==> src/rtl/busy_table.sv <==
// Busy-bit store for the physical register file.
// The map stage sets or clears one bit per cycle. Writeback ports clear bits.
// Read ports report operand readiness combinationally, and a same-cycle
// writeback clear is forwarded into the read result.
// A registered popcount of the busy bits tracks the bit vector exactly.
module busy_table #(
  parameter  int PHY_RF_DEPTH = 128,
  parameter  int NUM_WB       = 2,
  parameter  int NUM_RD       = 4,
  localparam int PRA_W        = $clog2(PHY_RF_DEPTH)
) (
  input  logic                    clk,
  input  logic                    rst,
  input  logic                    busy_table_wr_en,
  input  logic [PRA_W-1:0]        busy_table_wr_addr,
  input  logic                    busy_table_data_in,
  input  logic [NUM_WB-1:0]       wb_valid,
  input  logic [NUM_WB*PRA_W-1:0] wb_addr,
  input  logic                    flush,
  input  logic [NUM_RD*PRA_W-1:0] rd_addr,
  output logic [NUM_RD-1:0]       rd_busy,
  output logic [PRA_W:0]          busy_count
);

  // Addresses at or above this limit do not exist. They are only reachable
  // when the depth is not a power of two.
  localparam logic [PRA_W:0] DEPTH_LIM = (PRA_W+1)'(PHY_RF_DEPTH);

  logic [PHY_RF_DEPTH-1:0] bits_q, bits_d;
  logic [PRA_W:0]          count_q, count_d;

  function automatic logic in_range(input logic [PRA_W-1:0] a);
    return {1'b0, a} < DEPTH_LIM;
  endfunction

  // True when any valid writeback port targets address a in this cycle.
  function automatic logic wb_hit(input logic [PRA_W-1:0] a);
    logic hit;
    hit = 1'b0;
    for (int k = 0; k < NUM_WB; k++) begin
      if (wb_valid[k] && (wb_addr[k*PRA_W +: PRA_W] == a)) hit = 1'b1;
    end
    return hit;
  endfunction

  // Next-state bits. Clears are applied first and the map write last, so a
  // map write of 1 wins over a clear and a map write of 0 also ends at 0.
  // A flush wipes everything, and entry 0 is always forced to ready.
  always_comb begin
    // NOTE: default every always_comb output first so no path can infer a latch.
    bits_d = bits_q;
    for (int k = 0; k < NUM_WB; k++) begin
      if (wb_valid[k] && in_range(wb_addr[k*PRA_W +: PRA_W])) begin
        bits_d[wb_addr[k*PRA_W +: PRA_W]] = 1'b0;
      end
    end
    if (busy_table_wr_en && in_range(busy_table_wr_addr)) begin
      bits_d[busy_table_wr_addr] = busy_table_data_in;
    end
    bits_d[0] = 1'b0;
    if (flush) bits_d = '0;
  end

  // Population count of the post-update vector. It is registered together
  // with the bits, so busy_count always matches what the read ports see.
  always_comb begin
    count_d = '0;
    for (int i = 0; i < PHY_RF_DEPTH; i++) begin
      count_d = count_d + (PRA_W+1)'(bits_d[i]);
    end
  end

  // State registers with a synchronous reset. Reset takes priority over
  // every write in the same cycle.
  always_ff @(posedge clk) begin
    // NOTE: the busy bits are plain flops rather than a RAM, so they are all
    // reset; issue logic must never see a stale busy bit after reset.
    if (rst) begin
      bits_q  <= '0;
      count_q <= '0;
    end else begin
      // NOTE: use non-blocking assignments for sequential state so that every
      // flop samples values from before the edge.
      bits_q  <= bits_d;
      count_q <= count_d;
    end
  end

  // Read ports. A same-cycle writeback clear is forwarded into the result.
  // A same-cycle map set is not forwarded.
  always_comb begin
    rd_busy = '0;
    for (int j = 0; j < NUM_RD; j++) begin
      rd_busy[j] = in_range(rd_addr[j*PRA_W +: PRA_W])
                 && bits_q[rd_addr[j*PRA_W +: PRA_W]]
                 && !wb_hit(rd_addr[j*PRA_W +: PRA_W]);
    end
  end

  assign busy_count = count_q;

endmodule

==> config.mk <==
export PLATFORM = asap7
export DESIGN_NAME = busy_table
export DESIGN_NICKNAME = d
export VERILOG_FILES = /design/src/rtl/busy_table.sv
export SDC_FILE = /design/constraint.sdc
export NUM_CORES = 1
export LEC_CHECK = 0
export BUFFER_PORTS_ARGS = -buffer_cell BUFx2_ASAP7_75t_R
export CAP_MARGIN = 20
export CORE_MARGIN = 2.5
export CORE_UTILIZATION = 63
export CORNER = TC
export DETAILED_ROUTE_END_ITERATION = 8
export PLACE_DENSITY_LB_ADDON = 0.12
export SETUP_SLACK_MARGIN = 5.0
export SYNTH_ARGS = -nofsm -noshare
export SYNTH_HDL_FRONTEND = slang
export SYNTH_SLANG_ARGS = --single-unit
export TNS_END_PERCENT = 5
==> constraint.sdc <==
# times in ps, capacitances in fF
create_clock -name clk -period 2020 [get_ports clk]
set_input_delay 101 -clock clk [delete_from_list [all_inputs] [get_ports clk]]
set_output_delay 101 -clock clk [all_outputs]
set_load 5 [all_outputs]
==> flow_metrics.env, run 1 <==
export IMPL_start_kind="primary input"
export IMPL_power_density_mw_per_mm2=845
export IMPL_final_setup_viol_count=0
export IMPL_yosysSeqAreaShare_pct=14.6
export IMPL_grt_max_degree=109
export IMPL_hold_buffers=0
export IMPL_m4_wirelength_mm=1.91
export IMPL_synth_main_ff_cell="DFFHQNx1"
export IMPL_slowest_delay_ps=103
export IMPL_combPwrFrac_pct=25.7
export IMPL_grt_ovfl_total=0
export IMPL_power_frac_seq_pct=35.0
export IMPL_port_buffers=66
export IMPL_min_to="bits_q[25]"
export IMPL_maxSlewViolCount=46
export IMPL_final_common_cell="INVx1"
export IMPL_grt_pass1_vias=21200
export IMPL_cp_max_fo=108
export IMPL_grt_first_pass_wirelength_mm=13.0
export IMPL_io_pins=68
export IMPL_synth_cell_types=40
export IMPL_htreeDepth=4
export IMPL_postCtsSetupBuffers=0
export IMPL_cts_sinks=134
export IMPL_clockBufferDepth=2
export IMPL_synthArstFlopShare_pct=0
export IMPL_die_h_um=25.6
export IMPL_fin_skew_ps=5.38
export IMPL_wl_m2_mm=2.56
export IMPL_wl_per_cell_um=3.64
export IMPL_place_congestion=0.686
export IMPL_outcome="complete, but fails checks"
export IMPL_final_util_pct=64.4
export IMPL_hold_class="primary input to flip-flop"
export IMPL_vias=25300
export IMPL_critPathSlowestCell="INVx1"
export IMPL_p_clk_share_pct=39.3
export IMPL_hold_depth=3
export IMPL_viasPerCell=9.93
export IMPL_min_delay_start="flush"
export IMPL_synth_top_area_share_pct=14.6
export IMPL_ys_warn_count=1
export IMPL_p_sw_share_pct=32.6
export IMPL_ys_seq_elements=134
export IMPL_final_layout_size_suffix_gt1_share_pct=28.1
export IMPL_reg2reg_from="bits_q[64]"
export IMPL_rsz0062_at_grt="false"
export IMPL_top_layer="M7"
export IMPL_ir_drop_mv=0.543
export IMPL_rows=75
export IMPL_hpwlAfterDp_mm=6.79
export IMPL_m3_length_mm=4.15
export IMPL_initial_core_util_pct=64.2
export IMPL_final_nets=2552
export IMPL_cts_tree="done"
export IMPL_dieArea_um2=655
export IMPL_synthToLayoutAreaGrowth_pct=0.257
export IMPL_layout_cells_non_filler=2548
export IMPL_slew_headroom_pct=-13.5
export IMPL_synth_area_um2=267
export IMPL_numCtsBuffers=17
export IMPL_path_class="primary input to flip-flop"
export IMPL_p_leak_nw=250
export IMPL_firstDrtPassIters=5
export IMPL_antenna_cells=0
export IMPL_tightestPinTransition_ps=363
export IMPL_synth_area_leaders="DFFHQNx1 (15%), OA211x2 (9.9%), NAND2x1 (8.9%)"
export IMPL_setup_tns_ps=0
export IMPL_final_cell_mix="INVx1 (385), NAND2x1 (272), OA211x2 (226)"
export IMPL_p_int_mw=0.152
export IMPL_hold_viol=0
export IMPL_route_detailed_drc=0
export IMPL_crit_required_ps=2086
export IMPL_fillers=2356
export IMPL_dieWidth_um=25.6
export IMPL_clkSlewWorstSetupHoldPaths_ps=18
export IMPL_ctsRootBufferMaster="BUFx4"
export IMPL_drt_iter0_markers=1172
export IMPL_p_switching_mw=0.0737
export IMPL_routed_wl_mm=9.27
export IMPL_netlist_instances=2486
export IMPL_coreArea_um2=416
export IMPL_avgSynthCellArea_um2=0.107
export IMPL_syn_num_nets=2653
export IMPL_track_usage_pct=16.3
export IMPL_yosysTopAreaCell="DFFHQNx1"
export IMPL_ant_nets=0
export IMPL_rr_endpoint="busy_count[6]"
export IMPL_layout_min_cycle_time_ps=1358
export IMPL_ctsResizeCount=0
export IMPL_pre_cts_slack_ps=658
export IMPL_rrSetupSlack_ps=829
export IMPL_insertion_delay_ps=91
export IMPL_worst_slack_ps=662
export IMPL_max_freq_mhz=736
export IMPL_finalCritPeriodShare_pct=67.2
export IMPL_rr_worst_depth=31
export IMPL_cap_violations=0
export IMPL_violations="max-slew violations"
export IMPL_worstPathArrival_ps=1424
export IMPL_dp_cells=2516
export IMPL_critPathCaptureType="flip-flop"
[layer usage]
layer | vias up | track usage [%]
M7 | - | 0.0603
M6 | 4 | 0.326
M5 | 50 | 6.06
M4 | 616 | 8.58
M3 | 3540 | 31.2
M2 | 12900 | 33.7
M1 | 8230 | -
[cell usage after synthesis (2+ instances only)]
library cell  count
INVx1           385
NAND2x1         272
OA211x2         226
AO21x1          184
BUFx2           163
NOR2x1          151
DFFHQNx1        134
OA21x2          130
OR3x1           128
FAx1            111
AO221x1          97
AND3x1           66
AND2x2           65
OR4x1            55
AO22x1           50
OA22x2           44
AND4x1           42
XOR2x2           32
XNOR2x2          29
AOI21x1          22
BUFx3            22
OR2x2            22
AO32x1            7
OA33x2            7
OAI21x1           7
BUFx6f            5
AND5x1            4
MAJx2             4
OR5x1             4
AO222x2           3
BUFx4f            3
AOI221x1          2
BUFx12f           2
OA221x2           2
[how the worst max path moves through the flow]
stage                    endpoint  startpoint  depth (start not counted)  slack [ps]
finish              busy_count[6]       flush                         33         662
global route        busy_count[6]       flush                         33         641
CTS                 busy_count[6]       flush                         33         738
global placement    busy_count[6]       flush                         33         666
detailed placement  busy_count[6]  wb_addr[7]                         36         658
floorplan           busy_count[6]  wb_addr[1]                         37         815
[worst max-delay path, delay by kind of cell]
family / cells / cell delay (ps)
compound gates: 5 / 141
buf+inv: 14 / 416
fa+ha+maj: 14 / 637
[logic make-up after synthesis]
logic type / Yosys count / share of synthesized area [%]
XOR/XNOR: 61 / 3.66
other: 1 / 0.0164
adder cells (fa/ha/maj): 115 / 8.68
buffers and inverters: 582 / 12.1
flip-flops: 134 / 14.6
AND/OR/NAND/NOR: 810 / 27.2
AO/OA/AOI/OAI: 783 / 33.7
[area by class of cell]
type	count	area, µm²	share of cell area, %
timing repair buffer	76	5.93	2.22
tap	150	4.37	1.63
clock buffer	22	4.72	1.77
tie	1	0.0437	0.0163
multi-input combinational	1769	195	73.0
sequential	134	39.1	14.6
inverter	386	16.9	6.31
clock inverter	10	1.17	0.436
[power groups by stage]
stage / sequential [mW] / combinational (mW) / clock (mW)
6_report: 0.0791 / 0.0582 / 0.0889
5_1_grt: 0.0790 / 0.0587 / 0.0907
4_1_cts: 0.0792 / 0.0560 / 0.0883
3_5_place_dp: 0.0817 / 0.0558 / 0
3_3_place_gp: 0.0817 / 0.0555 / 0
2_1_floorplan: 0.0817 / 0.0480 / 0
[state kept, by name, summed over array words and instances (netlist names)]
register and flops:
bits_q 127, busy_count 7
[stage by stage]
step | hold slack [ps] | power [mW] | instance area [µm²]
after floorplan | 90.5 | 0.130 | 267
after global placement | 96.9 | 0.137 | 262
after detailed placement | 97.1 | 0.138 | 262
after CTS | 84.5 | 0.223 | 268
after global routing | 79.7 | 0.228 | 268
final | 79.6 | 0.226 | 268
Power figures use the tool's default switching activity.
==> run 2: changes to the inputs <==
==> constraint.sdc (replaced) <==
# times in ps, capacitances in fF
create_clock -name clk -period 1300 [get_ports clk]
set_input_delay 65 -clock clk [delete_from_list [all_inputs] [get_ports clk]]
set_output_delay 65 -clock clk [all_outputs]
set_load 5 [all_outputs]
==> run 2 against run 1 <==
The flow now finishes without violations. Register-to-register slack got worse by 670 ps. Sequential share of layout area decreased by 0.28 points. Die area unchanged. Clock power increased by 69%. Count of clock-buffer cells in the layout fell by 1. Highest routed layer unchanged.
==> flow_metrics.env, run 2 (synthesis gave the netlist of run 1 again) <==
export IMPL_route_detailed_drc=0
export IMPL_synthToLayoutAreaGrowth_pct=2.21
export IMPL_firstDrtPassIters=6
export IMPL_grt_max_degree=88
export IMPL_start_kind="primary input"
export IMPL_hold_buffers=0
export IMPL_cap_violations=0
export IMPL_largest_register="bits_q"
export IMPL_worstPathArrival_ps=1269
export IMPL_io_pins=68
export IMPL_insertion_delay_ps=90
export IMPL_vias=25300
export IMPL_final_util_pct=65.7
export IMPL_ant_nets=0
export IMPL_rrSetupSlack_ps=158
export IMPL_slowest_delay_ps=85
export IMPL_layout_cells_non_filler=2591
export IMPL_grt_first_pass_wirelength_mm=13.0
export IMPL_placed_cell_area_um2=266
export IMPL_rows=75
export IMPL_cts_tree="done"
export IMPL_ctsRootBufferMaster="BUFx4"
export IMPL_grt_ovfl_total=0
export IMPL_min_delay_start="rst"
export IMPL_finalCritPeriodShare_pct=92.2
export IMPL_crit_top_cell="FAx1"
export IMPL_layout_min_cycle_time_ps=1199
export IMPL_grt_pass1_vias=21200
export IMPL_rr_worst_depth=31
export IMPL_clockBufferDepth=2
export IMPL_worst_slack_ps=101
export IMPL_tightestPinTransition_ps=315
export IMPL_p_leak_nw=258
export IMPL_final_cell_mix="INVx1 (385), NAND2x1 (272), OA211x2 (226)"
export IMPL_track_usage_pct=16.3
export IMPL_final_nets=2596
export IMPL_hold_viol=0
export IMPL_viasPerCell=9.77
export IMPL_hold_class="primary input to flip-flop"
export IMPL_final_setup_viol_count=0
export IMPL_critPathCaptureType="flip-flop"
export IMPL_port_buffers=66
export IMPL_ctsResizeCount=0
export IMPL_stdcell_area_um2=273
export IMPL_clkSlewWorstSetupHoldPaths_ps=19
export IMPL_max_freq_mhz=834
export IMPL_setup_tns_ps=0
export IMPL_power_total_mw=0.365
export IMPL_reg2reg_from="bits_q[64]"
export IMPL_numCtsBuffers=17
export IMPL_largest_reg_flops=127
export IMPL_initial_core_util_pct=64.2
export IMPL_cp_max_fo=16
export IMPL_path_class="primary input to flip-flop"
export IMPL_wl_per_cell_um=3.59
export IMPL_rr_endpoint="busy_count[6]"
export IMPL_die_h_um=25.6
export IMPL_drt_iter0_markers=1113
export IMPL_pre_cts_slack_ps=15.4
export IMPL_final_common_cell="INVx1"
export IMPL_holdWs_ps=17.0
export IMPL_outcome="completed"
export IMPL_ir_drop_mv=0.774
export IMPL_final_layout_size_suffix_gt1_share_pct=29.4
export IMPL_dp_cells=2559
export IMPL_routed_wl_mm=9.30
export IMPL_htreeDepth=4
export IMPL_power_density_mw_per_mm2=1340
export IMPL_crit_required_ps=1370
export IMPL_cts_sinks=134
export IMPL_dieArea_um2=655
export IMPL_place_congestion=0.695
export IMPL_hpwlAfterDp_mm=7.04
export IMPL_slew_headroom_pct=1.58
export IMPL_dieWidth_um=25.6
export IMPL_hold_depth=3
export IMPL_min_to="busy_count[6]"
export IMPL_rsz0062_at_grt="false"
export IMPL_coreArea_um2=416
export IMPL_maxSlewViolCount=0
export IMPL_postCtsSetupBuffers=0
export IMPL_fin_skew_ps=4.33
export IMPL_antenna_cells=0
export IMPL_critPathSlowestCell="FAx1"
run 2: changes by cell type in the layout (fill, tap and decap cells not counted), sizes merged:
cell / change
BUF: +43
INV: -3
CKINVDC: +3
run 2: worst max-delay path, delay by kind of cell:
kind / cells / cell delay [ps]
adders and majority gates: 14 / 671
buffers and inverters: 11 / 231
AOI/OAI and AO/OA: 7 / 191
and+or+nand+nor: 2 / 101
run 2: metal layers:
metal / vias to the layer above / routed length [µm] / global-route usage [%]
M1: 8318 / - / -
M2: 12900 / 2560 / 33.6
M3: 3424 / 4060 / 30.8
M4: 650 / 1960 / 8.84
M5: 38 / 683 / 6.82
M6: 2 / 32 / 0.00931
M7: - / 2 / 0.0431
run 2: worst max path at each step:
stage          startpoint            end  depth (start not counted)
6_report       wb_addr[7]  busy_count[6]                         34
5_1_grt        wb_addr[7]  busy_count[6]                         34
4_1_cts        wb_addr[7]  busy_count[6]                         34
3_5_place_dp   wb_addr[7]  busy_count[6]                         34
3_3_place_gp   wb_addr[7]  busy_count[6]                         34
2_1_floorplan  wb_addr[1]  busy_count[6]                         37
run 2: layout make-up:
| cell class | instances | area, µm² |
|---|---|---|
| Timing Repair Buffer | 120 | 10.0 |
| Inverter | 386 | 16.9 |
| Multi-Input combinational cell | 1769 | 195 |
| Clock inverter | 10 | 1.91 |
| Tap cell | 150 | 4.37 |
| Tie cell | 1 | 0.0437 |
| Clock buffer | 21 | 5.12 |
| Sequential cell | 134 | 39.1 |
| Fill cell | 2357 | 143 |
run 2: report_power, final:
group	internal (mW)	total, mW	switching (mW)
Combinational	0.0349	0.0921	0.0570
Sequential	0.122	0.123	0.000201
Clock	0.0894	0.150	0.0603
==> run 3: changes to the inputs <==
--- a/config.mk
+++ b/config.mk
@@ -7,6 +7,7 @@
 export LEC_CHECK = 0
 export BUFFER_PORTS_ARGS = -buffer_cell BUFx2_ASAP7_75t_R
 export CAP_MARGIN = 20
+export CORE_ASPECT_RATIO = 0.75
 export CORE_MARGIN = 2.5
 export CORE_UTILIZATION = 63
 export CORNER = TC
==> run 3 against run 2 <==
Combinational power grew 2.5%. Wire length up 2.2%. Critical path depth is the same. Die area increased by 0.32%. Maximum frequency decreased by 2.7%. Count of clock-buffer cells in the layout grew 5. Sequential share of layout area is 0.089 points lower. Non-clock buffer count is 13 higher. Sequential power about the same. Via count is 0.55% higher. Largest power group unchanged. Highest routed layer unchanged.
==> flow_metrics.env, run 3 (synthesis gave the netlist of run 1 again) <==
export IMPL_cts_sinks=134
export IMPL_fin_skew_ps=7.98
export IMPL_crit_required_ps=1357
export IMPL_viasPerCell=9.84
export IMPL_use_m3_pct=30.1
export IMPL_hold_class="primary input to flip-flop"
export IMPL_placed_cell_area_um2=266
export IMPL_critPathCaptureType="flip-flop"
export IMPL_initial_core_util_pct=64.2
export IMPL_largest_register="bits_q"
export IMPL_slew_headroom_pct=2.32
export IMPL_grt_first_pass_wirelength_mm=13.3
export IMPL_cts_tree="done"
export IMPL_hpwlAfterDp_mm=7.23
export IMPL_reg2reg_from="bits_q[64]"
export IMPL_final_common_cell="INVx1"
export IMPL_p_leak_nw=264
export IMPL_hold_viol=0
export IMPL_routed_wl_mm=9.50
export IMPL_insertion_delay_ps=84
export IMPL_antenna_cells=0
export IMPL_dieArea_um2=657
export IMPL_dieWidth_um=28.8
export IMPL_route_detailed_drc=0
export IMPL_maxSlewViolCount=0
export IMPL_final_layout_size_suffix_gt1_share_pct=29.8
export IMPL_power_density_mw_per_mm2=1480
export IMPL_finalCritPeriodShare_pct=94.7
export IMPL_place_congestion=0.711
export IMPL_critPathSlowestCell="OR4x1"
export IMPL_largest_reg_flops=127
export IMPL_outcome="completed"
export IMPL_path_class="primary input to flip-flop"
export IMPL_stdcell_area_um2=275
export IMPL_ant_nets=0
export IMPL_final_nets=2609
export IMPL_io_pins=68
export IMPL_track_usage_pct=16.6
export IMPL_rr_worst_depth=31
export IMPL_grtUsagem2_pct=35.1
export IMPL_rrSetupSlack_ps=144
export IMPL_cp_max_fo=14
export IMPL_crit_top_cell="FAx1"
export IMPL_ctsResizeCount=0
export IMPL_ir_drop_mv=1.13
export IMPL_cp_endpoint="busy_count[6]"
export IMPL_setup_tns_ps=0
export IMPL_rr_endpoint="busy_count[6]"
export IMPL_holdWs_ps=33.1
export IMPL_layout_min_cycle_time_ps=1232
export IMPL_wl_per_cell_um=3.67
export IMPL_top_usage_layer="M2"
export IMPL_grt_ovfl_total=0
export IMPL_m4_usage_pct=10.4
export IMPL_numCtsBuffers=17
export IMPL_final_cell_mix="INVx1 (385), NAND2x1 (272), OA211x2 (226)"
export IMPL_port_buffers=66
export IMPL_postCtsSetupBuffers=0
export IMPL_grt_pass1_vias=21600
export IMPL_vias=25400
export IMPL_rsz0062_at_grt="false"
export IMPL_die_h_um=22.8
export IMPL_hold_buffers=0
export IMPL_final_setup_viol_count=0
export IMPL_coreArea_um2=416
export IMPL_clockBufferDepth=2
export IMPL_start_kind="primary input"
export IMPL_grt_max_degree=87
export IMPL_synthToLayoutAreaGrowth_pct=2.85
export IMPL_drt_iter0_markers=1198
export IMPL_cp_startpoint="busy_table_wr_addr[1]"
export IMPL_firstDrtPassIters=5
export IMPL_rows=65
export IMPL_max_freq_mhz=812
export IMPL_tightestPinTransition_ps=313
export IMPL_ctsRootBufferMaster="BUFx8"
export IMPL_htreeDepth=4
export IMPL_slowest_delay_ps=90
export IMPL_fillers=2280
export IMPL_dp_cells=2553
export IMPL_layout_cells_non_filler=2585
export IMPL_worstPathArrival_ps=1289
export IMPL_cap_violations=0
export IMPL_clkSlewWorstSetupHoldPaths_ps=12
run 3: changes by cell type in the layout (fill, tap and decap cells not counted), moves of 4 or more:
| cell | change |
|---|---|
| BUFx16f | +16 |
| BUFx10 | -14 |
| BUFx3 | +11 |
| BUFx6f | +4 |
| CKINVDCx5p33 | -4 |
run 3: cell type report:
type                       count  area, µm²  share of cell area, %
multi-input combinational   1769        195                   71.2
sequential                   134       39.1                   14.2
inverter                     386       16.9                   6.16
timing repair buffer         133       11.3                   4.11
clock buffer                  26       7.54                   2.75
tap                          130       3.79                   1.38
clock inverter                 6      0.510                  0.186
tie                            1     0.0437                 0.0159
run 3: worst min-delay path by stage:
stage | startpoint | to | slack [ps] | cells past startpoint
6_report | rst | busy_count[6] | 33 | 2
5_1_grt | rst | busy_count[6] | 33 | 2
4_1_cts | rst | busy_count[6] | 32 | 2
3_5_place_dp | bits_q[80] | bits_q[80] | 96 | 4
3_3_place_gp | bits_q[80] | bits_q[80] | 96 | 4
2_1_floorplan | bits_q[106] | bits_q[106] | 91 | 4
run 3: worst max-delay path, delay by kind of cell:
family / cells / cell delay, ps
AO/OA/AOI/OAI: 5 / 123
adder cells (fa/ha/maj): 14 / 681
AND/OR/NAND/NOR: 3 / 125
buffers and inverters: 12 / 276
run 3: power by group:
| part | total [mW] | switching [mW] | internal (mW) |
|---|---|---|---|
| Combinational | 0.0944 | 0.0586 | 0.0356 |
| Sequential | 0.124 | 0.000194 | 0.123 |
| Clock | 0.187 | 0.0624 | 0.125 |
| Total | 0.406 | 0.121 | 0.284 |
run 3: metrics by stage:
stage	worst slack [ps]	power, mW	utilization, %
3_3_place_gp	29.6	0.216	64.1
2_1_floorplan	131	0.201	-
4_1_cts	82.7	0.400	66.0
6_report	68.4	0.406	66.0
5_1_grt	27.1	0.409	66.0
3_5_place_dp	9.66	0.217	64.1
run 3: per-layer routing:
metal	routed length (µm)	share of wire, %
M2	2510	26
M3	4070	43
M4	2320	24
M5	518	5.5
M6	65	0.68
M7	8	0.084
